### config.mk
export PLATFORM = ihp-sg13g2
export DESIGN_NAME = dds_sweep_ctrl
export DESIGN_NICKNAME = d
export VERILOG_FILES = /design/src/rtl/dds_sweep_ctrl.sv
export SDC_FILE = /design/constraint.sdc
export NUM_CORES = 1
export LEC_CHECK = 0
export ABC_AREA = 1
export BUFFER_PORTS_ARGS = -buffer_cell sg13g2_buf_2
export CAP_MARGIN = 20
export CORE_MARGIN = 17
export CORE_UTILIZATION = 50
export DETAILED_ROUTE_END_ITERATION = 12
export PLACE_DENSITY = 0.7
export SLEW_MARGIN = 25
export SYNTH_ARGS = -nofsm -noshare
export SYNTH_HDL_FRONTEND = slang
export SYNTH_SLANG_ARGS = --single-unit
export TNS_END_PERCENT = 1
### constraint.sdc
create_clock -name clk -period 4.45 [get_ports clk]
set_input_delay 0.445 -clock clk [delete_from_list [all_inputs] [get_ports clk]]
set_output_delay 0.445 -clock clk [all_outputs]
set_load 0.005 [all_outputs]
### src/rtl/dds_sweep_ctrl.sv
// Frequency-sweep scheduler for the DDS frequency control word.
// Steps freq_word from start to stop with a programmable dwell per point.
module dds_sweep_ctrl #(
    parameter int FW_W    = 8,
    parameter int DWELL_W = 16
) (
    input  logic               clk,
    input  logic               rst_n,
    input  logic               start,
    input  logic               stop,
    input  logic [FW_W-1:0]    f_start,
    input  logic [FW_W-1:0]    f_stop,
    input  logic [FW_W-1:0]    f_step,
    input  logic [DWELL_W-1:0] dwell,
    input  logic [1:0]         mode,
    output logic [FW_W-1:0]    freq_word,
    output logic               busy,
    output logic               step_strobe,
    output logic               done
);

    typedef enum logic [1:0] {IDLE, DWELL, DONE} state_t;

    state_t             state, state_n;
    logic [FW_W-1:0]    sh_start, sh_stop, sh_step;
    logic [DWELL_W-1:0] sh_dwell;
    logic [1:0]         sh_mode;
    logic [DWELL_W-1:0] cnt, cnt_n;
    logic [FW_W-1:0]    fw_n;
    logic               dir, dir_n;   // 0 = up, 1 = down
    logic               busy_n, strobe_n, done_n;

    logic               load;
    logic [FW_W-1:0]    step_in;
    logic [DWELL_W-1:0] dwell_in;
    logic [FW_W:0]      up_sum, lo_sum;
    logic [FW_W-1:0]    up_val, dn_val;
    logic               single, degenerate;

    assign load     = (state == IDLE) && start && !stop;
    assign step_in  = (f_step == '0) ? FW_W'(1) : f_step;
    assign dwell_in = (dwell == '0) ? DWELL_W'(1) : dwell;

    // Clamped neighbours of the current word, evaluated one bit wider so nothing wraps.
    assign up_sum = {1'b0, freq_word} + {1'b0, sh_step};
    assign lo_sum = {1'b0, sh_start} + {1'b0, sh_step};
    assign up_val = (up_sum > {1'b0, sh_stop}) ? sh_stop : up_sum[FW_W-1:0];
    assign dn_val = ({1'b0, freq_word} >= lo_sum) ? (freq_word - sh_step) : sh_start;

    assign single     = (sh_mode == 2'b00) || (sh_mode == 2'b11);
    assign degenerate = (sh_start >= sh_stop);

    always_ff @(posedge clk or posedge rst_n) begin
        if (rst_n) begin
            sh_start <= '0;
            sh_stop  <= '0;
            sh_step  <= FW_W'(1);
            sh_dwell <= DWELL_W'(1);
            sh_mode  <= '0;
        end else if (load) begin
            sh_start <= f_start;
            sh_stop  <= f_stop;
            sh_step  <= step_in;
            sh_dwell <= dwell_in;
            sh_mode  <= mode;
        end
    end

    always_ff @(posedge clk or posedge rst_n) begin
        if (rst_n) begin
            state       <= IDLE;
            freq_word   <= '0;
            busy        <= 1'b0;
            step_strobe <= 1'b0;
            done        <= 1'b0;
            dir         <= 1'b0;
            cnt         <= '0;
        end else begin
            state       <= state_n;
            freq_word   <= fw_n;
            busy        <= busy_n;
            step_strobe <= strobe_n;
            done        <= done_n;
            dir         <= dir_n;
            cnt         <= cnt_n;
        end
    end

    always_comb begin
        state_n  = state;
        fw_n     = freq_word;
        busy_n   = busy;
        strobe_n = 1'b0;
        done_n   = 1'b0;
        dir_n    = dir;
        cnt_n    = cnt;
        case (state)
            IDLE: begin
                if (load) begin
                    state_n = DWELL;
                    fw_n    = f_start;
                    busy_n  = 1'b1;
                    dir_n   = 1'b0;
                    cnt_n   = dwell_in;
                end
            end
            DWELL: begin
                if (stop) begin
                    state_n = IDLE;
                    fw_n    = '0;
                    busy_n  = 1'b0;
                    dir_n   = 1'b0;
                    cnt_n   = '0;
                end else if (cnt > DWELL_W'(1)) begin
                    cnt_n = cnt - DWELL_W'(1);
                end else begin
                    cnt_n = sh_dwell;
                    if (!dir) begin
                        if (freq_word < sh_stop) begin
                            fw_n     = up_val;
                            strobe_n = 1'b1;
                        end else if (single) begin
                            state_n = DONE;
                            fw_n    = '0;
                            busy_n  = 1'b0;
                            done_n  = 1'b1;
                            cnt_n   = '0;
                        end else if (degenerate) begin
                            fw_n = freq_word;
                        end else if (sh_mode == 2'b01) begin
                            fw_n     = sh_start;
                            strobe_n = 1'b1;
                        end else begin
                            dir_n    = 1'b1;
                            fw_n     = dn_val;
                            strobe_n = 1'b1;
                        end
                    end else begin
                        // At the start boundary, up_val from freq_word equals min(start+S, stop).
                        if (freq_word > sh_start) begin
                            fw_n = dn_val;
                        end else begin
                            dir_n = 1'b0;
                            fw_n  = up_val;
                        end
                        strobe_n = 1'b1;
                    end
                end
            end
            DONE: begin
                state_n = IDLE;
                fw_n    = '0;
                busy_n  = 1'b0;
            end
            default: begin
                state_n = IDLE;
                fw_n    = '0;
                busy_n  = 1'b0;
                dir_n   = 1'b0;
                cnt_n   = '0;
            end
        endcase
    end

endmodule

==> results of run 1 <==
-- registers in the layout, indices dropped and copies added (netlist names) --
register and cells:
cnt 16, sh_dwell 16, freq_word 8, sh_start 8, sh_step 8, sh_stop 8, sh_mode 2, state 2
dir 1, done 1, step_strobe 1
-- metrics by stage --
stage	worst slack [ns]	area, um^2	std cells
floorplan	2.56	9590	739
global placement	2.27	10000	810
detailed placement	2.21	10000	810
CTS	2.19	10500	836
global route	1.96	10500	836
finish	2.17	10500	836
-- final cells by class --
type / count / area [um^2] / share of cell area (%)
multi-input combinational: 546 / 5220 / 49.8
clock buffer: 17 / 392 / 3.74
clock inverter: 9 / 49.0 / 0.467
inverter: 89 / 488 / 4.66
sequential: 71 / 3480 / 33.2
timing repair buffer: 104 / 856 / 8.17
-- routing by layer --
metal | wire length (um) | GRT usage (%) | part of all wire [%] | vias to the layer above
Metal5 | 29 | 0 | 0.14 | -
Metal4 | 1220 | 0.200 | 6.0 | 2
Metal3 | 8550 | 14.4 | 42 | 218
Metal2 | 10500 | 24.8 | 52 | 2437
Metal1 | - | - | - | 2703
-- placed cells by master, fill, tap and decap left out, types with 2 or more instances in the layout --
cell type,count
a21oi_1,41
o21ai_1,25
inv_1,96
nor2b_1,10
nand4_1,3
nor3_1,6
nor2_2,4
a22oi_1,31
nand3_1,82
xor2_1,12
nor2_1,54
nand2b_1,3
dfrbpq_1,71
nand2_1,160
nand2_2,35
nor4_1,7
buf_8,16
a21oi_2,9
inv_2,2
a221oi_1,20
buf_2,56
mux2_1,17
xnor2_1,20
nand3b_1,2
buf_1,48
-- worst paths after layout --
check	startpoint	to	slack (ns)	cells past startpoint
min reg2reg	sh_dwell[2]$_DFFE_PP0P_	cnt[2]$_DFFE_PP0P_	0.30	2
max in group asynchronous	rst_n	sh_stop[7]$_DFFE_PP0P_	3.21	5
min in group asynchronous	rst_n	cnt[13]$_DFFE_PP0P_	0.44	2
max reg2reg	freq_word[2]$_DFFE_PP0P_	freq_word[6]$_DFFE_PP0P_	2.17	20
min	f_start[2]	sh_start[2]$_DFFE_PP0P_	0.29	3
max	freq_word[2]$_DFFE_PP0P_	freq_word[6]$_DFFE_PP0P_	2.17	20
-- kinds of logic (layout without fill, tap and decap cells) --
family / Yosys count / after routing / synth area share, %
muxes: 17 / 17 / 3.22
DFF: 71 / 71 / 36.3
and+or+nand+nor: 370 / 370 / 32.1
buffers and inverters: 122 / 219 / 9.28
AOI/OAI and AO/OA: 127 / 127 / 14.3
xor gates and xnor gates: 32 / 32 / 4.85
-- worst register-to-register path, delay by kind of cell, from the launching register on --
family / cells / stage delay [ns]
compound gates: 3 / 0.29
flops: 1 / 0.29
xor+xnor: 1 / 0.23
buf+inv: 1 / 0.14
simple gates: 15 / 1.22
==> flow_metrics.env, run 1 <==
export IMPL_hold_violations=0
export IMPL_cp_max_fo=8
export IMPL_clk_pin_slew_ns=0.03
export IMPL_nNetsFinal=875
export IMPL_hp_class="in2reg"
export IMPL_worstSetupPathType="reg2reg"
export IMPL_min_period_over_period_pct=51.1
export IMPL_cts_made_buffers=17
export IMPL_syn_area_per_cell_um2=13.0
export IMPL_grt_setup_unrepaired="false"
export IMPL_cts_tree="built"
export IMPL_crit_buf_inv=1
export IMPL_viasPerCell=6.41
export IMPL_cts_repair_resized=0
export IMPL_final_core_util_pct=55.9
export IMPL_finalSetupTns_ns=0
export IMPL_worstPathCellList="xor2_1 -> nand2_2 -> nand2_2 -> nand2_2 -> nand2_2 -> nand2_2 -> nand2_2 -> nand2_2 -> nand2_2 -> nand2_2 -> a21oi_1 -> o21ai_1 -> nand2_2 -> buf_1 -> nand2_2 -> nand2_2 -> nand3_1 -> nand2_1 -> nand2_2 -> a21oi_2"
export IMPL_cts_sinks=71
export IMPL_skew_ns=0.00351
export IMPL_grt_pass1_vias=5235
export IMPL_failed_checks="fanout limit"
export IMPL_status="finished, violations left"
export IMPL_ys_seq_elements=71
export IMPL_cts_htree_levels=4
export IMPL_overflow=0
export IMPL_yosysUniqueCellTypes=31
export IMPL_remaining_drc_errors=0
export IMPL_ant_nets=0
export IMPL_tap_cells=0
export IMPL_hold_buffers=0
export IMPL_port_buffers=56
export IMPL_antenna_found_initial=0
export IMPL_yosysSeqAreaShare_pct=36.3
export IMPL_synth_nets=785
export IMPL_antennaDiodeCount=0
export IMPL_firstDrtPassIters=5
export IMPL_dpl_hpwl_um=16400
export IMPL_gp_congestion=0.511
export IMPL_maxSlewViolCount=0
export IMPL_min_period_ns=2.28
export IMPL_ios=57
export IMPL_ys_warn_count=1
export IMPL_drv_fanout=1
export IMPL_holdWs_ns=0.287
export IMPL_grt_pass1_wl_um=33000
export IMPL_slew_headroom_pct=88.5
export IMPL_areaGrowthSynthToFinish_pct=9.35
export IMPL_cp_end_kind="flip-flop"
export IMPL_critPathSlowestCell="dfrbpq_1"
export IMPL_via_count=5360
export IMPL_cp_common_cell="nand2_2"
export IMPL_synth_most_common_cell="nand2_1"
export IMPL_drtIter0Drc=331
export IMPL_cap_violations=0
export IMPL_netlist_area_um2=9590
export IMPL_synth_top_area_share_pct=36.3
export IMPL_die_area_um2=29700
export IMPL_wl_per_cell_um=24.3
export IMPL_crit_path_start_kind="flip-flop"
export IMPL_postRouteWirelength_um=20300
export IMPL_grt_start_max_net_pins=17
export IMPL_required_ns=4.66
export IMPL_floorplan_initialDensity_pct=51.1
export IMPL_post_cts_setup_buffers=0
export IMPL_synth_largest_area_cell="dfrbpq_1"
export IMPL_nFillCells=1118
export IMPL_synth_cells=739
export IMPL_critPathMaxStageDelay_ns=0.29
export IMPL_die_w_um=172
export IMPL_core_um2=18700
export IMPL_grt_usage_pct=9.55
export IMPL_critPathTopFamily="simple AND/OR/NAND/NOR gates"
export IMPL_max_clock_freq_mhz=439
export IMPL_synth_main_ff_cell="dfrbpq_1"
export IMPL_cts_buffer_depth=2
export IMPL_synth_top_cells_by_count="nand2_1 (160), inv_1 (87), nand3_1 (82), dfrbpq_1 (71), nor2_1 (54)"
export IMPL_tightest_slew_ns=0.289
export IMPL_worst_endpoint_arrival_ns=2.49
export IMPL_synth_area_leaders="dfrbpq_1 (36%), nand2_1 (12%), nand3_1 (7.8%)"
export IMPL_clock_latency_ns=0.33
export IMPL_num_rows=36
export IMPL_cts_root_buf="buf_4"
export IMPL_final_setup_viol_count=0
export IMPL_dieHeight_um=172
export IMPL_drive_gt1_share_pct=14.8
Power of run 1 is not shown: default switching activity piles up to over one toggle a cycle in this logic, so the estimate is an artifact.
==> inputs of run 2 (changes only) <==
Clock period 4.45 ns to 2.1 ns, I/O delays scaled along.
==> run 2 against run 1 <==
The run still ends with fanout limit unresolved. Critical endpoint is now freq_word[2]$_DFFE_PP0P_. Register-to-register slack got worse by 2.1 ns. Fmax increased by 13%. Worst setup slack got worse by 2.1 ns. Sequential cell count unchanged. Utilization increased by 1.4 points. Die area unchanged.
==> flow_metrics.env, run 2 (synthesized netlist as in run 1, its figures left out) <==
export IMPL_nFillCells=1080
export IMPL_grt_setup_unrepaired="true"
export IMPL_postPlaceCellArea_um2=10100
export IMPL_port_buffers=56
export IMPL_mostFrequentLayoutCells="nand2_1 (153), inv_1 (96), nand3_1 (82), dfrbpq_1 (66), buf_1 (65)"
export IMPL_skew_ns=0.0101
export IMPL_stdcell_area_um2=10700
export IMPL_holdCritStartpoint="f_start[6]"
export IMPL_dpl_hpwl_um=16500
export IMPL_worstSetupPathType="reg2reg"
export IMPL_slew_headroom_pct=85.2
export IMPL_status="finished, violations left"
export IMPL_reg2reg_from="freq_word[2]$_DFFE_PP0P_"
export IMPL_clk_pin_slew_ns=0.04
export IMPL_cp_end_kind="flip-flop"
export IMPL_die_area_um2=29700
export IMPL_floorplan_initialDensity_pct=51.1
export IMPL_hold_violations=0
export IMPL_placedCellCount=819
export IMPL_cts_tree="built"
export IMPL_cts_buffer_depth=2
export IMPL_min_period_over_period_pct=95.5
export IMPL_max_clock_freq_mhz=498
export IMPL_crit_reg2reg_capture="freq_word[2]$_DFFE_PP0P_"
export IMPL_failed_checks="fanout limit"
export IMPL_nNetsFinal=899
export IMPL_drtIter0Drc=432
export IMPL_drive_gt1_share_pct=17.2
export IMPL_tightest_slew_ns=0.370
export IMPL_cp_max_fo=6
export IMPL_final_setup_viol_count=0
export IMPL_firstDrtPassIters=5
export IMPL_worst_slack_ns=0.0937
export IMPL_multi_input_area_um2=5260
export IMPL_grt_pass1_wl_um=33400
export IMPL_worst_endpoint_arrival_ns=2.23
export IMPL_final_common_cell="nand2_1"
export IMPL_cap_violations=0
export IMPL_wl_per_cell_um=24.5
export IMPL_viasPerCell=6.36
export IMPL_fin_cells=860
export IMPL_via_count=5467
export IMPL_critPathSlowestCell="dfrbpq_1"
export IMPL_drv_fanout=1
export IMPL_hp_class="in2reg"
export IMPL_min_period_ns=2.01
export IMPL_postRouteWirelength_um=21100
export IMPL_gp_congestion=0.528
export IMPL_cp_startpoint="freq_word[2]$_DFFE_PP0P_"
export IMPL_seq_area_um2=3490
export IMPL_antennaDiodeCount=0
export IMPL_largestRegisters="cnt (16), sh_dwell (16)"
export IMPL_grt_usage_pct=9.79
export IMPL_cts_root_buf="buf_4"
export IMPL_critPathMaxStageDelay_ns=0.26
export IMPL_worstPathCellList="xor2_1 -> nand2_2 -> nand2_2 -> nand2_2 -> nand2_2 -> nand2_2 -> nand2_2 -> nand2_2 -> nand2_2 -> nand2_2 -> a21oi_1 -> o21ai_1 -> nand2_2 -> buf_2 -> nand3_1 -> buf_1 -> nand3_1 -> nand2_1 -> nand2_2 -> a21oi_2"
export IMPL_cp_common_cell="nand2_2"
export IMPL_cts_sinks=71
export IMPL_final_core_util_pct=57.3
export IMPL_dp_slack_ns=0.0917
export IMPL_dieHeight_um=172
export IMPL_cts_made_buffers=17
export IMPL_grt_start_max_net_pins=17
export IMPL_cts_htree_levels=4
export IMPL_remaining_drc_errors=0
export IMPL_grt_pass1_vias=5279
export IMPL_ant_nets=0
export IMPL_areaGrowthSynthToFinish_pct=12.1
export IMPL_core_um2=18700
export IMPL_num_rows=36
export IMPL_clock_latency_ns=0.35
export IMPL_antenna_found_initial=0
export IMPL_maxSlewViolCount=0
export IMPL_die_w_um=172
export IMPL_required_ns=2.33
export IMPL_ios=57
export IMPL_ff2ff_setup_slack_ns=0.09
export IMPL_crit_path_start_kind="flip-flop"
export IMPL_overflow=0
export IMPL_endpoint="freq_word[2]$_DFFE_PP0P_"
export IMPL_tap_cells=0
export IMPL_reg2regPathDepth=20
-- run 2: how the worst min path moves through the flow --
stage / depth (start not counted) / to
finish: 3 / sh_start[6]$_DFFE_PP0P_
global route: 3 / sh_start[6]$_DFFE_PP0P_
CTS: 3 / sh_start[6]$_DFFE_PP0P_
detailed placement: 2 / cnt[2]$_DFFE_PP0P_
global placement: 2 / cnt[2]$_DFFE_PP0P_
floorplan: 2 / cnt[10]$_DFFE_PP0P_
-- run 2: timing repair --
action | in CTS | in global routing
endpoints found under the setup margin | 0 | 11
gates resized for setup | 0 | 21
hold buffers | 0 | 0
setup buffers | 0 | 15
-- run 2: cell type report --
cell class	instances	share of cell area, %
flip-flops and latches	71	32.5
clock inverters	9	0.456
repair buffers	128	9.90
clock buffers	17	3.65
multi-input cells	546	49.0
inverters	89	4.54
-- run 2: metrics by stage --
step / hold WS [ns] / TNS [ns]
after floorplan: 0.277 / 0
after global placement: 0.291 / 0
after detailed placement: 0.292 / 0
after CTS: 0.0270 / 0
after global routing: 0.00219 / -0.163
final: 0.0378 / 0
-- run 2: worst max-delay path: cells and delay by family (launching register included) --
kind	cells	cell delay (ns)
buffers and inverters	2	0.20
AOI/OAI and AO/OA	3	0.31
xor gates and xnor gates	1	0.21
DFF	1	0.26
and+or+nand+nor	14	0.92
-- run 2: routing by layer --
layer	up-vias	wire length, um	GRT usage, %	share of wire [%]
Metal4	11	1220	0.230	5.8
Metal3	223	8750	14.8	42
Metal2	2477	11100	25.3	53
Metal5	-	19	0	0.090
Metal1	2756	-	-	-
Power of run 2 is left out for the same reason.
==> inputs of run 3 (changes only) <==
Settings changed: CORE_ASPECT_RATIO from default to 0.6, CTS_BUF_LIST from default to sg13g2_buf_4 sg13g2_buf_8.
==> run 3 against run 2 <==
The run still ends with fanout limit unresolved. Die area rose by 1.0%. Utilization up 2.2 points. Register-to-register slack about the same. Count of clock-buffer cells in the layout did not move. Critical path type unchanged. Largest cell class unchanged.
==> flow_metrics.env, run 3 (synthesized netlist as in run 1, its figures left out) <==
export IMPL_via_count=5416
export IMPL_floorplan_initialDensity_pct=52.7
export IMPL_cts_buffer_depth=2
export IMPL_dieHeight_um=141
export IMPL_nNetsFinal=901
export IMPL_ios=57
export IMPL_reg2regPathDepth=21
export IMPL_cts_root_buf="buf_8"
export IMPL_worstPathCellList="inv_4 -> nand2_2 -> o21ai_1 -> nand2_2 -> nand2_2 -> nand2_2 -> nand2_2 -> nand2_2 -> nand2_2 -> nand2_2 -> nand2_2 -> nand2_2 -> a21oi_1 -> o21ai_1 -> nand2_2 -> buf_1 -> nand3_1 -> nand3_1 -> nand2_1 -> nor2b_1 -> a21oi_2"
export IMPL_failed_checks="fanout limit"
export IMPL_final_setup_viol_count=0
export IMPL_tap_cells=0
export IMPL_hold_violations=0
export IMPL_reg2reg_from="sh_step[0]$_DFFE_PP1P_"
export IMPL_firstDrtPassIters=4
export IMPL_slew_headroom_pct=86.2
export IMPL_viasPerCell=6.28
export IMPL_critPathSlowestCell="dfrbpq_2"
export IMPL_required_ns=2.21
export IMPL_num_rows=27
export IMPL_skew_ns=0.00508
export IMPL_areaGrowthSynthToFinish_pct=12.9
export IMPL_crit_path_start_kind="flip-flop"
export IMPL_wl_per_cell_um=25.5
export IMPL_clk_pin_slew_ns=0.03
export IMPL_min_period_ns=2.02
export IMPL_core_um2=18200
export IMPL_maxSlewViolCount=0
export IMPL_antenna_found_initial=0
export IMPL_cp_end_kind="flip-flop"
export IMPL_min_period_over_period_pct=96.0
export IMPL_hold_depth=3
export IMPL_port_buffers=56
export IMPL_clock_latency_ns=0.23
export IMPL_critPathMaxStageDelay_ns=0.21
export IMPL_antennaDiodeCount=0
export IMPL_grt_pass1_vias=5372
export IMPL_drtIter0Drc=271
export IMPL_final_core_util_pct=59.5
export IMPL_mostFrequentLayoutCells="nand2_1 (150), inv_1 (96), nand3_1 (82), dfrbpq_1 (66), buf_1 (65)"
export IMPL_cp_common_cell="nand2_2"
export IMPL_tightest_slew_ns=0.347
export IMPL_final_common_cell="nand2_1"
export IMPL_cts_sinks=71
export IMPL_worstSetupPathType="reg2reg"
export IMPL_grt_setup_unrepaired="true"
export IMPL_max_clock_freq_mhz=496
export IMPL_ant_nets=0
export IMPL_grt_start_max_net_pins=17
export IMPL_grt_pass1_wl_um=34100
export IMPL_remaining_drc_errors=0
export IMPL_drv_fanout=1
export IMPL_worst_slack_ns=0.0838
export IMPL_worst_endpoint_arrival_ns=2.13
export IMPL_postRouteWirelength_um=22000
export IMPL_cts_htree_levels=4
export IMPL_die_area_um2=30100
export IMPL_cts_tree="built"
export IMPL_drive_gt1_share_pct=18.1
export IMPL_ff2ff_setup_slack_ns=0.08
export IMPL_hold_buffers=0
export IMPL_hold_end="sh_stop[3]$_DFFE_PP0P_"
export IMPL_grt_usage_pct=9.74
export IMPL_dpl_hpwl_um=17400
export IMPL_cap_violations=0
export IMPL_crit_reg2reg_capture="freq_word[0]$_DFFE_PP0P_"
export IMPL_overflow=0
export IMPL_hp_class="in2reg"
export IMPL_gp_congestion=0.503
export IMPL_largestRegisters="cnt (16), sh_dwell (16)"
export IMPL_cp_max_fo=7
export IMPL_dp_slack_ns=0.00125
export IMPL_cts_made_buffers=17
export IMPL_status="finished, violations left"
export IMPL_holdCritStartpoint="f_stop[3]"
export IMPL_finalSetupTns_ns=0
export IMPL_die_w_um=213
-- run 3: cell types whose count changed in the layout (fill, tap and decap cells not counted), moves of 2 or more --
cell / before / now
nand2_1: 153 / 150
nor2_2: 7 / 9
nor2_1: 51 / 49
nand2_2: 42 / 45
buf_4: 2 / 0
buf_8: 17 / 20
-- run 3: worst max-delay path by stage --
stage | cells after the start | to | startpoint
after floorplan | 22 | freq_word[7]$_DFFE_PP0P_ | freq_word[1]$_DFFE_PP0P_
after global placement | 18 | cnt[15]$_DFFE_PP0P_ | cnt[1]$_DFFE_PP0P_
after detailed placement | 21 | freq_word[2]$_DFFE_PP0P_ | freq_word[1]$_DFFE_PP0P_
after CTS | 18 | cnt[15]$_DFFE_PP0P_ | cnt[1]$_DFFE_PP0P_
after global routing | 23 | freq_word[3]$_DFFE_PP0P_ | sh_step[0]$_DFFE_PP1P_
final | 21 | freq_word[0]$_DFFE_PP0P_ | sh_step[0]$_DFFE_PP1P_
-- run 3: metal layers --
layer / track usage (%) / wire [um]
Metal2: 21.1 / 9770
Metal3: 18.1 / 11400
Metal4: 0 / 781
Metal5: 0 / 28
-- run 3: layout make-up --
cell class / instances / area (um^2)
fillers: 1033 / 7360
multi-input cells: 546 / 5280
flip-flops and latches: 71 / 3490
repair buffers: 130 / 1100
inverters: 89 / 492
clock buffers: 17 / 401
clock inverters: 9 / 49.0
-- run 3: critical path: cells and delay by family, from the launching register on --
family,cells,cell delay [ns]
AOI/OAI and AO/OA,4,0.48
buffers and inverters,2,0.15
and+or+nand+nor,15,1.07
DFF,1,0.21
-- run 3: repair_timing --
item,4_1_cts,5_1_grt
resized for setup,0,30
pin swaps,0,13
endpoints found under the setup margin,2,11
setup buffers,2,13
-- run 3: through the flow --
| step | instances | area (um^2) | hold WS (ns) |
|---|---|---|---|
| floorplan | 739 | 9590 | 0.277 |
| global placement | 821 | 10100 | 0.286 |
| detailed placement | 821 | 10100 | 0.292 |
| CTS | 849 | 10600 | 0.146 |
| global route | 862 | 10800 | 0.143 |
| finish | 862 | 10800 | 0.155 |
Power of run 3 is left out for the same reason.
